<file path="src/rtl/pll_reset_sequencer_if.sv">
// rtl/pll_reset_sequencer_if.sv - lock/reset signal bundle between PLL sequencer and its surroundings
interface pll_reset_sequencer_if;
    logic       locked;
    logic       sw_reset_req;
    logic       rst_out;
    logic       ready;
    logic [7:0] lock_loss_cnt;
    logic [1:0] state;

    // master: the sequencer itself; slave: the PLL/software side feeding it
    modport master (
        input  locked,
        input  sw_reset_req,
        output rst_out,
        output ready,
        output lock_loss_cnt,
        output state
    );

    modport slave (
        output locked,
        output sw_reset_req,
        input  rst_out,
        input  ready,
        input  lock_loss_cnt,
        input  state
    );
endinterface

</file>
<file path="src/rtl/pll_reset_sequencer.sv">
// rtl/pll_reset_sequencer.sv - qualifies PLL lock then sequences downstream reset release
module pll_reset_sequencer #(
    parameter int SYNC_STAGES        = 2,
    parameter int LOCK_STABLE_CYCLES = 1024,
    parameter int RST_HOLD_CYCLES    = 16
) (
    input  logic                  clk,
    input  logic                  rst,
    pll_reset_sequencer_if.master bus
);
    localparam int MAX_CYCLES = (LOCK_STABLE_CYCLES > RST_HOLD_CYCLES) ?
                                LOCK_STABLE_CYCLES : RST_HOLD_CYCLES;
    localparam int CNT_W = $clog2(MAX_CYCLES) + 1;
    localparam logic [CNT_W-1:0] STABLE_LAST = CNT_W'(LOCK_STABLE_CYCLES - 1);
    localparam logic [CNT_W-1:0] HOLD_LAST   = CNT_W'(RST_HOLD_CYCLES - 1);

    typedef enum logic [1:0] {
        WAIT_LOCK = 2'd0,
        STABLE    = 2'd1,
        HOLD      = 2'd2,
        RUN       = 2'd3
    } state_t;

    logic [SYNC_STAGES-1:0] sync;
    logic                   lk_s;
    state_t                 state_q, state_d;
    logic [CNT_W-1:0]       cnt_q, cnt_d;
    logic                   loss_inc;
    logic                   rst_out_q, ready_q;
    logic [7:0]             loss_q;

    assign lk_s = sync[SYNC_STAGES-1];

    always_ff @(posedge clk or posedge rst) begin
        if (rst) begin
            sync <= '0;
        end else begin
            sync <= {sync[SYNC_STAGES-2:0], bus.locked};
        end
    end

    always_comb begin
        state_d  = state_q;
        cnt_d    = cnt_q;
        loss_inc = 1'b0;
        case (state_q)
            WAIT_LOCK: begin
                if (lk_s) state_d = STABLE;
            end
            STABLE: begin
                if (!lk_s)                     state_d = WAIT_LOCK;
                else if (cnt_q == STABLE_LAST) state_d = HOLD;
                else                           cnt_d   = cnt_q + 1'b1;
            end
            HOLD: begin
                if (!lk_s)                   state_d = WAIT_LOCK;
                else if (cnt_q == HOLD_LAST) state_d = RUN;
                else                         cnt_d   = cnt_q + 1'b1;
            end
            RUN: begin
                // lock loss takes priority over a software request in the same cycle
                if (!lk_s) begin
                    state_d  = WAIT_LOCK;
                    loss_inc = 1'b1;
                end else if (bus.sw_reset_req) begin
                    state_d = HOLD;
                end
            end
            default: state_d = WAIT_LOCK;
        endcase
        if (state_d != state_q) cnt_d = '0;
    end

    always_ff @(posedge clk or posedge rst) begin
        if (rst) begin
            state_q   <= WAIT_LOCK;
            cnt_q     <= '0;
            rst_out_q <= 1'b1;
            ready_q   <= 1'b0;
            loss_q    <= 8'd0;
        end else begin
            state_q   <= state_d;
            cnt_q     <= cnt_d;
            rst_out_q <= (state_d != RUN);
            ready_q   <= (state_d == RUN);
            if (loss_inc && (loss_q != 8'hFF)) loss_q <= loss_q + 8'd1;
        end
    end

    assign bus.rst_out       = rst_out_q;
    assign bus.ready         = ready_q;
    assign bus.state         = state_q;
    assign bus.lock_loss_cnt = loss_q;
endmodule
</file>
<file path="src/flat_wrapper.sv">
// flat-port wrapper written by rule: the top's interface ports become plain ports
module pll_reset_sequencer_flat 
#(
    parameter int SYNC_STAGES        = 2,
    parameter int LOCK_STABLE_CYCLES = 1024,
    parameter int RST_HOLD_CYCLES    = 16
)
  (clk, rst, bus_locked, bus_sw_reset_req, bus_rst_out, bus_ready, bus_lock_loss_cnt, bus_state);
  pll_reset_sequencer_if bus_i ();
  input  logic clk;
  input  logic rst;
  input wire logic [$bits(bus_i.locked)-1:0] bus_locked;
  input wire logic [$bits(bus_i.sw_reset_req)-1:0] bus_sw_reset_req;
  output wire logic [$bits(bus_i.rst_out)-1:0] bus_rst_out;
  output wire logic [$bits(bus_i.ready)-1:0] bus_ready;
  output wire logic [$bits(bus_i.lock_loss_cnt)-1:0] bus_lock_loss_cnt;
  output wire logic [$bits(bus_i.state)-1:0] bus_state;
  assign bus_i.locked = bus_locked;
  assign bus_i.sw_reset_req = bus_sw_reset_req;
  assign bus_rst_out = bus_i.rst_out;
  assign bus_ready = bus_i.ready;
  assign bus_lock_loss_cnt = bus_i.lock_loss_cnt;
  assign bus_state = bus_i.state;
  pll_reset_sequencer #(.SYNC_STAGES(SYNC_STAGES), .LOCK_STABLE_CYCLES(LOCK_STABLE_CYCLES), .RST_HOLD_CYCLES(RST_HOLD_CYCLES)) u_core (.clk(clk), .rst(rst), .bus(bus_i));
endmodule
</file>
<file path="config.mk">
export PLATFORM = asap7
export DESIGN_NAME = pll_reset_sequencer_flat
export DESIGN_NICKNAME = d
export VERILOG_FILES = /design/src/rtl/pll_reset_sequencer_if.sv /design/src/rtl/pll_reset_sequencer.sv /design/src/flat_wrapper.sv
export SDC_FILE = /design/constraint.sdc
export NUM_CORES = 1
export LEC_CHECK = 0
export BUFFER_PORTS_ARGS = -buffer_cell BUFx2_ASAP7_75t_R
export CAP_MARGIN = 0
export CORE_AREA = 1.5 1.5 10.9 6.5
export CORNER = WC
export CTS_BUF_LIST = BUFx8_ASAP7_75t_R
export DETAILED_ROUTE_END_ITERATION = 6
export DIE_AREA = 0 0 12.4 8
export PLACE_DENSITY = 0.71
export SYNTH_ARGS = -nofsm -noshare
export SYNTH_HDL_FRONTEND = slang
export SYNTH_SLANG_ARGS = --single-unit
</file>
<file path="constraint.sdc">
# times in ps, capacitances in fF
create_clock -name clk -period 470 [get_ports clk]
set_input_delay 23.5 -clock clk [delete_from_list [all_inputs] [get_ports clk]]
set_output_delay 23.5 -clock clk [all_outputs]
set_load 0.5 [all_outputs]
</file>
==> flow_metrics.env, run 1 <==
export IMPL_p_per_area_nw_per_um2=2790
export IMPL_vias=1513
export IMPL_synth_seq_cells=25
export IMPL_ctsHtreeMaxLevel=1
export IMPL_routed_wl_um=401
export IMPL_rsz0062_at_grt="false"
export IMPL_n_antenna_cell=0
export IMPL_cts_tree="built"
export IMPL_r2r_slack_ps=6
export IMPL_grt_usage=0.0501
export IMPL_portBuffers=15
export IMPL_synth_distinct_cells=29
export IMPL_routabilityCongestion=0.563
export IMPL_fin_hold_ws_ps=10.6
export IMPL_clockBufferDepth=2
export IMPL_rows=18
export IMPL_crit_start="u_core.cnt_q[7]"
export IMPL_start_util=0.461
export IMPL_status="finished, final reports clean"
export IMPL_ant_nets=0
export IMPL_grt_max_degree=18
export IMPL_nets=210
export IMPL_fin_area_sq_um=25.3
export IMPL_dp_final_hpwl_um=320
export IMPL_finish_utilization=0.557
export IMPL_required_ps=506
export IMPL_syn_area_sq_um=20.9
export IMPL_wl_m3_um=194
export IMPL_finalCriticalPeriod_ps=464
export IMPL_total_power_uw=70.5
export IMPL_rr_worst_depth=6
export IMPL_reg2reg_to="u_core.cnt_q[2]"
export IMPL_via_per_inst=6.28
export IMPL_setup_viol=0
export IMPL_seqCellArea_sq_um=9.48
export IMPL_path_buf_inv=1
export IMPL_slew_headroom=0.279
export IMPL_hp_class="primary input to register"
export IMPL_timing_fmax_mhz=2160
export IMPL_crit_slowest_cell="DFFASRHQNx1"
export IMPL_finClkSkew_ps=3.74
export IMPL_wl_per_cell_um=1.66
export IMPL_die_area_sq_um=99.2
export IMPL_first_iter_violations=40
export IMPL_grt_first_pass_wirelength_um=656
export IMPL_clock_latency_ps=65
export IMPL_ys_seq_area_frac=0.453
export IMPL_critical_path_top_delay_family="simple AND/OR/NAND/NOR gates"
export IMPL_die_w_um=12.4
export IMPL_slowest_delay_ps=97
export IMPL_postSynthAreaPerCell_sq_um=0.139
export IMPL_cp_arrival_ps=500
export IMPL_cp_end_kind="register"
export IMPL_postPlaceCellArea_sq_um=24.5
export IMPL_drtPass1Iterations=3
export IMPL_syn_to_final_growth_pct=20.9
export IMPL_endpoint="u_core.cnt_q[2]"
export IMPL_ys_warn_count=1
export IMPL_overflow=0
export IMPL_drive_above_1_share=0.327
export IMPL_worstPathMaxFanout=6
export IMPL_core_sq_um=45.4
export IMPL_wirelength_m2_um=149
export IMPL_crit_cells=6
export IMPL_multi_input_area_sq_um=9.11
export IMPL_setup_tns_ps=0
export IMPL_io_pin_count=16
export IMPL_n_fill_cell=236
export IMPL_slew_violations=0
export IMPL_grt_pass1_vias=1372
export IMPL_fp_dieH_um=8
export IMPL_leakage_uw=0.279
export IMPL_crit_path_start_kind="register"
export IMPL_crit_path_cell_trace="OR4x1, OR5x1, AO32x2, BUFx2, NAND2x1, AND3x1"
export IMPL_syn_instance_count=150
export IMPL_rr_startpoint="u_core.cnt_q[7]"
export IMPL_numCtsBuffers=3
export IMPL_tightestPinTransition_ps=231
export IMPL_worstSetupPathType="register to register"
export IMPL_clock_sinks=25
export IMPL_wl_m4_um=47
export IMPL_period_share=0.987
export IMPL_ir_drop_v=0.00154
export IMPL_clock_root_buffer="BUFx8"
export IMPL_clk_pin_slew_ps=26
export IMPL_max_cap_violations=0
export IMPL_drc_errors=0
export IMPL_finalHoldViolations=0
layer usage:
| metal | up-vias | global-route usage | share of wire |
|---|---|---|---|
| M7 | - | 0 | 0 |
| M6 | 0 | 0 | 0 |
| M5 | 0 | 0.0107 | 0.025 |
| M4 | 17 | 0.0158 | 0.12 |
| M3 | 126 | 0.0967 | 0.48 |
| M2 | 792 | 0.122 | 0.37 |
| M1 | 578 | - | - |
metrics by stage:
step | worst slack (ps) | instances
floorplan | -16.6 | 174
global placement | 18.7 | 234
detailed placement | 3.48 | 234
CTS | 2.41 | 241
global route | 0.795 | 241
finish | 6.23 | 241
layout make-up:
class,count,area share
clock buffer,3,0.0207
clock inverter,1,0.00173
inverter,26,0.0450
multi-input combinational,87,0.360
sequential,25,0.375
tap,36,0.0415
tie,25,0.0432
timing repair buffer,38,0.113
worst register-to-register path: stages, from the launching register on:
cell and delay [ps]:
DFFASRHQNx1 97, OR4x1 76, OR5x1 82, AO32x2 76
BUFx2 46, NAND2x1 18, AND3x1 40
sequential cells by signal (all words and copies together) (netlist names):
name / cells
u_core.cnt_q: 11
u_core.bus.lock_loss_cnt: 8
u_core.bus.state: 2
u_core.sync: 2
u_core.bus.ready: 1
u_core.bus.rst_out: 1
timing repair:
action,CTS,global route
hold endpoints to repair,2,0
hold buffers,3,0
gates resized for setup,0,1
setup buffers,0,0
setup endpoints to repair,0,3
Yosys cell counts:
cell type	instances	area [sq um]
INVx1	26	1.14
DFFASRHQNx1	25	9.48
AND3x1	10	0.875
NOR2x1	10	0.875
OA21x2	8	0.816
AO21x1	6	0.525
NAND2x1	6	0.525
OR4x1	6	0.612
AND2x2	5	0.437
OR3x1	5	0.437
XNOR2x2	5	0.802
AOI21x1	4	0.467
BUFx2	4	0.292
BUFx6f	4	0.583
OAI21x1	4	0.467
AND4x1	3	0.306
OA211x2	3	0.350
OR5x1	3	0.350
BUFx3	2	0.175
OR2x2	2	0.175
AND5x1	1	0.117
AO211x2	1	0.233
AO22x1	1	0.131
AO32x1	1	0.117
BUFx4f	1	0.117
NAND3x1	1	0.160
NOR3x1	1	0.160
TIEHIx1	1	0.0437
XOR2x2	1	0.160
power breakdown:
part / internal (uW) / switching [uW] / leakage (uW)
sequential: 29.5 / 0.504 / 0.0484
combinational: 3.03 / 4.98 / 0.221
clock: 17.4 / 14.8 / 0.0103
kinds of logic after synthesis:
family          Yosys count  share of synthesized area
simple gates             53                      0.240
flops                    25                      0.453
buf+inv                  37                      0.110
other cells               1                    0.00209
xor+xnor                  6                     0.0460
compound gates           28                      0.148
worst min-delay path by stage:
stage / slack [ps] / end / from / cells past startpoint
after global routing: 9 / u_core.sync[0] / bus_locked / 3
after detailed placement: 31 / u_core.sync[0] / bus_locked / 1
final: 11 / u_core.sync[0] / bus_locked / 3
after floorplan: 5 / u_core.sync[0] / bus_locked / 0
after global placement: 30 / u_core.sync[0] / bus_locked / 1
after CTS: 10 / u_core.sync[0] / bus_locked / 3
layout by cell type (no fill, tap or decap), drive strengths merged, types with 2 or more instances in the layout:
cell type and count:
AND3 10, XNOR2 5, DFFASRHQN 25, TIEHI 25, BUF 41, INV 27
OA211 3, OR5 3, OA21 8, AND2 5, AND4 3, NAND2 6
AO21 6, OR3 5, OR2 2, NOR2 10, OAI21 4, OR4 6
AOI21 4
(Power assumes the default switching activity.)
==> inputs of run 2 (changes only) <==
CORE_AREA = 3 3 12.4 8   (was 1.5 1.5 10.9 6.5)
CTS_CLUSTER_SIZE = 28   (was unset)
DIE_AREA = 0 0 15.4 11   (was 0 0 12.4 8)
MAX_ROUTING_LAYER = M5   (was unset)
==> run 2 against run 1 <==
Effect of this change: critical path type unchanged; via count shrank 3.3%; total power increased by 5.0%; final cell count increased by 0.41%; flip-flop and latch count unchanged; core utilization grew 3.8 points.
==> flow_metrics.env, run 2 (synthesis gave the netlist of run 1 again) <==
export IMPL_grt_first_pass_wirelength_um=650
export IMPL_period_share=0.966
export IMPL_regMostFlops="u_core.cnt_q"
export IMPL_ir_drop_v=0.00173
export IMPL_rows=17
export IMPL_n_antenna_cell=0
export IMPL_ant_nets=0
export IMPL_rsz0062_at_grt="false"
export IMPL_nets=213
export IMPL_ctsHoldBuffers=3
export IMPL_wl_per_cell_um=1.64
export IMPL_finish_utilization=0.595
export IMPL_r2r_slack_ps=16
export IMPL_cts_setup_buffers=0
export IMPL_finalCriticalPeriod_ps=454
export IMPL_critical_path_top_delay_family="simple AND/OR/NAND/NOR gates"
export IMPL_slowest_delay_ps=98
export IMPL_cts_resized=0
export IMPL_crit_start="u_core.cnt_q[0]"
export IMPL_crit_path_start_kind="register"
export IMPL_drc_errors=0
export IMPL_final_cell_mix="BUFx2 (39), INVx1 (26), DFFASRHQNx1 (25), TIEHIx1 (25)"
export IMPL_slew_violations=0
export IMPL_p_per_area_nw_per_um2=2900
export IMPL_grt_max_degree=18
export IMPL_overflow=0
export IMPL_ctsHtreeMaxLevel=1
export IMPL_routabilityCongestion=0.593
export IMPL_fp_dieH_um=11
export IMPL_placed_cells=235
export IMPL_start_util=0.488
export IMPL_min_from="bus_locked"
export IMPL_routed_wl_um=398
export IMPL_io_pin_count=16
export IMPL_drive_above_1_share=0.337
export IMPL_cp_arrival_ps=492
export IMPL_rr_startpoint="u_core.cnt_q[0]"
export IMPL_leakage_uw=0.284
export IMPL_required_ps=508
export IMPL_finClkSkew_ps=3.50
export IMPL_clockBufferDepth=2
export IMPL_crit_slowest_cell="DFFASRHQNx1"
export IMPL_drtPass1Iterations=2
export IMPL_portBuffers=15
export IMPL_die_area_sq_um=169
export IMPL_setup_ws_ps=15.8
export IMPL_dp_final_hpwl_um=321
export IMPL_grt_usage=0.0373
export IMPL_hp_class="primary input to register"
export IMPL_slew_headroom=0.315
export IMPL_clock_root_buffer="BUFx8"
export IMPL_die_w_um=15.4
export IMPL_tightestPinTransition_ps=219
export IMPL_layoutNonFillerInstCount=242
export IMPL_core_sq_um=42.9
export IMPL_max_cap_violations=0
export IMPL_preCtsSetupSlack_ps=21.1
export IMPL_clock_latency_ps=66
export IMPL_via_per_inst=6.05
export IMPL_largest_reg_flops=11
export IMPL_status="finished, final reports clean"
export IMPL_syn_to_final_growth_pct=22.0
export IMPL_cp_end_kind="register"
export IMPL_clock_sinks=25
export IMPL_layout_commonest_cell="BUFx2"
export IMPL_setup_viol=0
export IMPL_cts_tree="built"
export IMPL_finalHoldViolations=0
export IMPL_timing_fmax_mhz=2200
export IMPL_grt_pass1_vias=1382
export IMPL_worstPathMaxFanout=5
export IMPL_first_iter_violations=64
export IMPL_clk_pin_slew_ps=28
export IMPL_crit_path_cell_trace="OR4x1, OR5x1, AO32x1, BUFx3, NAND2x1, AND3x1"
export IMPL_worstSetupPathType="register to register"
export IMPL_vias=1463
export IMPL_numCtsBuffers=3
export IMPL_path_buf_inv=1
## run 2: cell count changes in the layout (fill, tap and decap cells not counted)
cell,change
INVx1,-1
BUFx2,+3
AO32x2,-1
AO32x1,+1
INVx6,+1
## run 2: cell type report
type                       count  area [sq um]
clock inverter                 1         0.117
tie                           25          1.09
multi-input combinational     87          9.10
timing repair buffer          41          3.08
inverter                      26          1.14
fill                         239          17.4
clock buffer                   3         0.525
sequential                    25          9.48
tap                           34         0.991
## run 2: routing by layer
layer	vias to the layer above	wire length, um	global-route usage	share of wire
M6	0	0	-	0
M5	0	13	0.00636	0.033
M3	69	195	0.0564	0.49
M4	12	49	0.0215	0.12
M2	798	139	0.0557	0.35
M1	584	-	-	-
M7	-	0	-	0
## run 2: stage by stage
stage	setup TNS (ps)	hold slack, ps	instance area (sq um)	total power, uW
floorplan	-96.0	4.64	22.0	37.2
global placement	0	30.3	24.7	38.8
detailed placement	0	30.5	24.7	39.0
CTS	0	6.92	25.5	74.4
global route	0	7.49	25.5	76.7
finish	0	8.30	25.5	74.0
## run 2: path summary, 6_finish.rpt
check | depth (start not counted) | to
setup / recovery | 6 | u_core.cnt_q[2]
hold / removal | 3 | u_core.sync[0]
min in group asynchronous | 2 | u_core.bus.lock_loss_cnt[6]
hold reg to reg | 1 | u_core.sync[1]
setup reg to reg | 6 | u_core.cnt_q[2]
max in group asynchronous | 3 | u_core.cnt_q[6]
## run 2: report_power, final
part	internal, uW	switching (uW)
Sequential	29.5	0.349
Combinational	3.30	5.15
Clock	18.4	17.1
## run 2: tightest hold or removal path, cell delays in order
cell	delay [ps]
BUFx2	23
BUFx2	26
BUFx2	26
==> inputs of run 3 (changes only) <==
--- a/config.mk
+++ b/config.mk
@@ -17,2 +17,4 @@
 export PLACE_DENSITY = 0.71
+export REMOVE_ABC_BUFFERS = 1
+export SLEW_MARGIN = 20
 export SYNTH_ARGS = -nofsm -noshare
--- a/constraint.sdc
+++ b/constraint.sdc
@@ -4,2 +4,2 @@
 set_output_delay 23.5 -clock clk [all_outputs]
-set_load 0.5 [all_outputs]
+set_load 1 [all_outputs]
==> run 3 against run 2 <==
Effect of this change: clock power down 5%; first-iteration DRC count down 67%; non-clock buffer count up 2; sequential power about the same; routed wire length down 1.0%; core utilization up 0.58 points; sequential share of layout area down 0.36 points; register-to-register slack worse by 2 ps; worst setup slack worse by 2.2 ps; clock-buffer cell count unchanged; flip-flop and latch count unchanged; critical path depth unchanged; critical endpoint unchanged; largest cell class unchanged.
==> flow_metrics.env, run 3 (synthesis gave the netlist of run 1 again) <==
export IMPL_regMostFlops="u_core.cnt_q"
export IMPL_required_ps=511
export IMPL_layout_commonest_cell="BUFx2"
export IMPL_nets=215
export IMPL_via_per_inst=5.99
export IMPL_finalCriticalPeriod_ps=456
export IMPL_routabilityCongestion=0.639
export IMPL_fp_dieH_um=11
export IMPL_first_iter_violations=21
export IMPL_slew_headroom=0.694
export IMPL_dp_final_hpwl_um=318
export IMPL_clk_pin_slew_ps=27
export IMPL_critical_path_top_delay_family="simple AND/OR/NAND/NOR gates"
export IMPL_wl_m3_um=195
export IMPL_drc_errors=0
export IMPL_n_antenna_cell=0
export IMPL_timing_fmax_mhz=2190
export IMPL_grt_max_degree=19
export IMPL_worstSetupPathType="register to register"
export IMPL_ir_drop_v=0.00127
export IMPL_grt_pass1_vias=1359
export IMPL_largest_reg_flops=11
export IMPL_crit_path_start_kind="register"
export IMPL_finalHoldViolations=0
export IMPL_clock_latency_ps=66
export IMPL_die_w_um=15.4
export IMPL_ctsHtreeMaxLevel=1
export IMPL_finish_utilization=0.601
export IMPL_status="finished, final reports clean"
export IMPL_syn_to_final_growth_pct=23.1
export IMPL_io_pin_count=16
export IMPL_period_share=0.971
export IMPL_drive_above_1_share=0.352
export IMPL_overflow=0
export IMPL_power_frac_comb=0.123
export IMPL_setup_viol=0
export IMPL_layoutNonFillerInstCount=244
export IMPL_cp_end_kind="register"
export IMPL_drtPass1Iterations=4
export IMPL_wl_per_cell_um=1.61
export IMPL_ant_nets=0
export IMPL_grt_usage=0.0355
export IMPL_slowest_delay_ps=95
export IMPL_p_per_area_nw_per_um2=2820
export IMPL_cts_setup_buffers=0
export IMPL_final_cell_mix="BUFx2 (38), INVx1 (26), DFFASRHQNx1 (25), TIEHIx1 (25)"
export IMPL_grt_first_pass_wirelength_um=627
export IMPL_internal_power_uw=51.0
export IMPL_max_cap_violations=0
export IMPL_power_frac_seq=0.412
export IMPL_crit_path_cell_trace="OR4x1, OR5x1, AO32x2, BUFx3, NAND2x1, AND3x1"
export IMPL_rsz0062_at_grt="false"
export IMPL_portBuffers=15
export IMPL_routed_wl_um=394
export IMPL_core_sq_um=42.9
export IMPL_switching_share=0.295
export IMPL_wl_m4_um=48
export IMPL_die_area_sq_um=169
export IMPL_p_switching_uw=21.5
export IMPL_slew_violations=0
export IMPL_worstPathMaxFanout=7
export IMPL_path_buf_inv=1
export IMPL_crit_slowest_cell="DFFASRHQNx1"
export IMPL_clock_root_buffer="BUFx8"
export IMPL_tightestPinTransition_ps=98.0
export IMPL_cts_tree="built"
export IMPL_placed_cells=233
export IMPL_leakage_uw=0.289
export IMPL_finClkSkew_ps=3.74
export IMPL_wirelength_m2_um=131
export IMPL_p_clk_frac=0.465
export IMPL_cp_arrival_ps=497
export IMPL_vias=1462
export IMPL_clock_sinks=25
export IMPL_start_util=0.488
export IMPL_clockBufferDepth=2
export IMPL_numCtsBuffers=3
export IMPL_rows=17
export IMPL_hp_class="primary input to register"
run 3: path summary, 6_finish.rpt:
check | start | end | slack [ps] | cells past startpoint
max | u_core.cnt_q[3] | u_core.cnt_q[2] | 14 | 6
min | bus_locked | u_core.sync[0] | 10 | 3
max reg2reg | u_core.cnt_q[3] | u_core.cnt_q[2] | 14 | 6
min reg2reg | u_core.sync[0] | u_core.sync[1] | 70 | 1
max in group asynchronous | rst | u_core.bus.rst_out | 329 | 6
min in group asynchronous | rst | u_core.sync[0] | 19 | 4
run 3: worst reg2reg max path, stage by stage (launching register included):
cell,delay [ps]
DFFASRHQNx1,95
OR4x1,77
OR5x1,81
AO32x2,80
BUFx3,44
NAND2x1,17
AND3x1,38
run 3: area by class of cell:
class | instances | area [sq um]
fill | 229 | 17.1
tap | 34 | 0.991
clock inverter | 1 | 0.0875
inverter | 26 | 1.14
sequential | 25 | 9.48
tie | 25 | 1.09
multi-input combinational | 87 | 9.13
timing repair buffer | 43 | 3.32
clock buffer | 3 | 0.525
run 3: metrics by stage:
stage | hold slack, ps | setup slack, ps | area, sq um | power [uW] | TNS (ps)
6_report | 9.72 | 13.6 | 25.8 | 72.7 | 0
5_1_grt | 10.7 | 3.99 | 25.8 | 74.4 | 0
4_1_cts | 8.14 | 3.13 | 25.3 | 72.4 | 0
3_5_place_dp | 30.5 | 2.53 | 24.5 | 38.5 | 0
3_3_place_gp | 30.4 | 8.48 | 24.5 | 38.4 | 0
2_1_floorplan | 4.64 | -48.2 | 20.8 | 36.3 | -269
run 3: power groups by stage:
stage                     logic (uW)  registers, uW  clock network (uW)
final                           8.92           30.0                33.8
after global routing            9.46           30.0                35.0
after CTS                       8.12           30.0                34.3
after detailed placement        7.78           30.7                   0
after global placement          7.70           30.7                   0
after floorplan                 5.22           31.1                   0
run 3: routing by layer:
layer / track usage / vias up / part of all wire
M1: - / 588 / -
M2: 0.0517 / 791 / 0.33
M3: 0.0536 / 72 / 0.49
M4: 0.0167 / 11 / 0.12
M5: 0.0115 / 0 / 0.046
M6: - / 0 / 0
M7: - / - / 0
run 3: repair_timing:
action                                  CTS  global route
hold endpoints to repair                  2             2
hold buffers                              3             2
endpoints found under the setup margin    0             7
resized for setup                         0             3
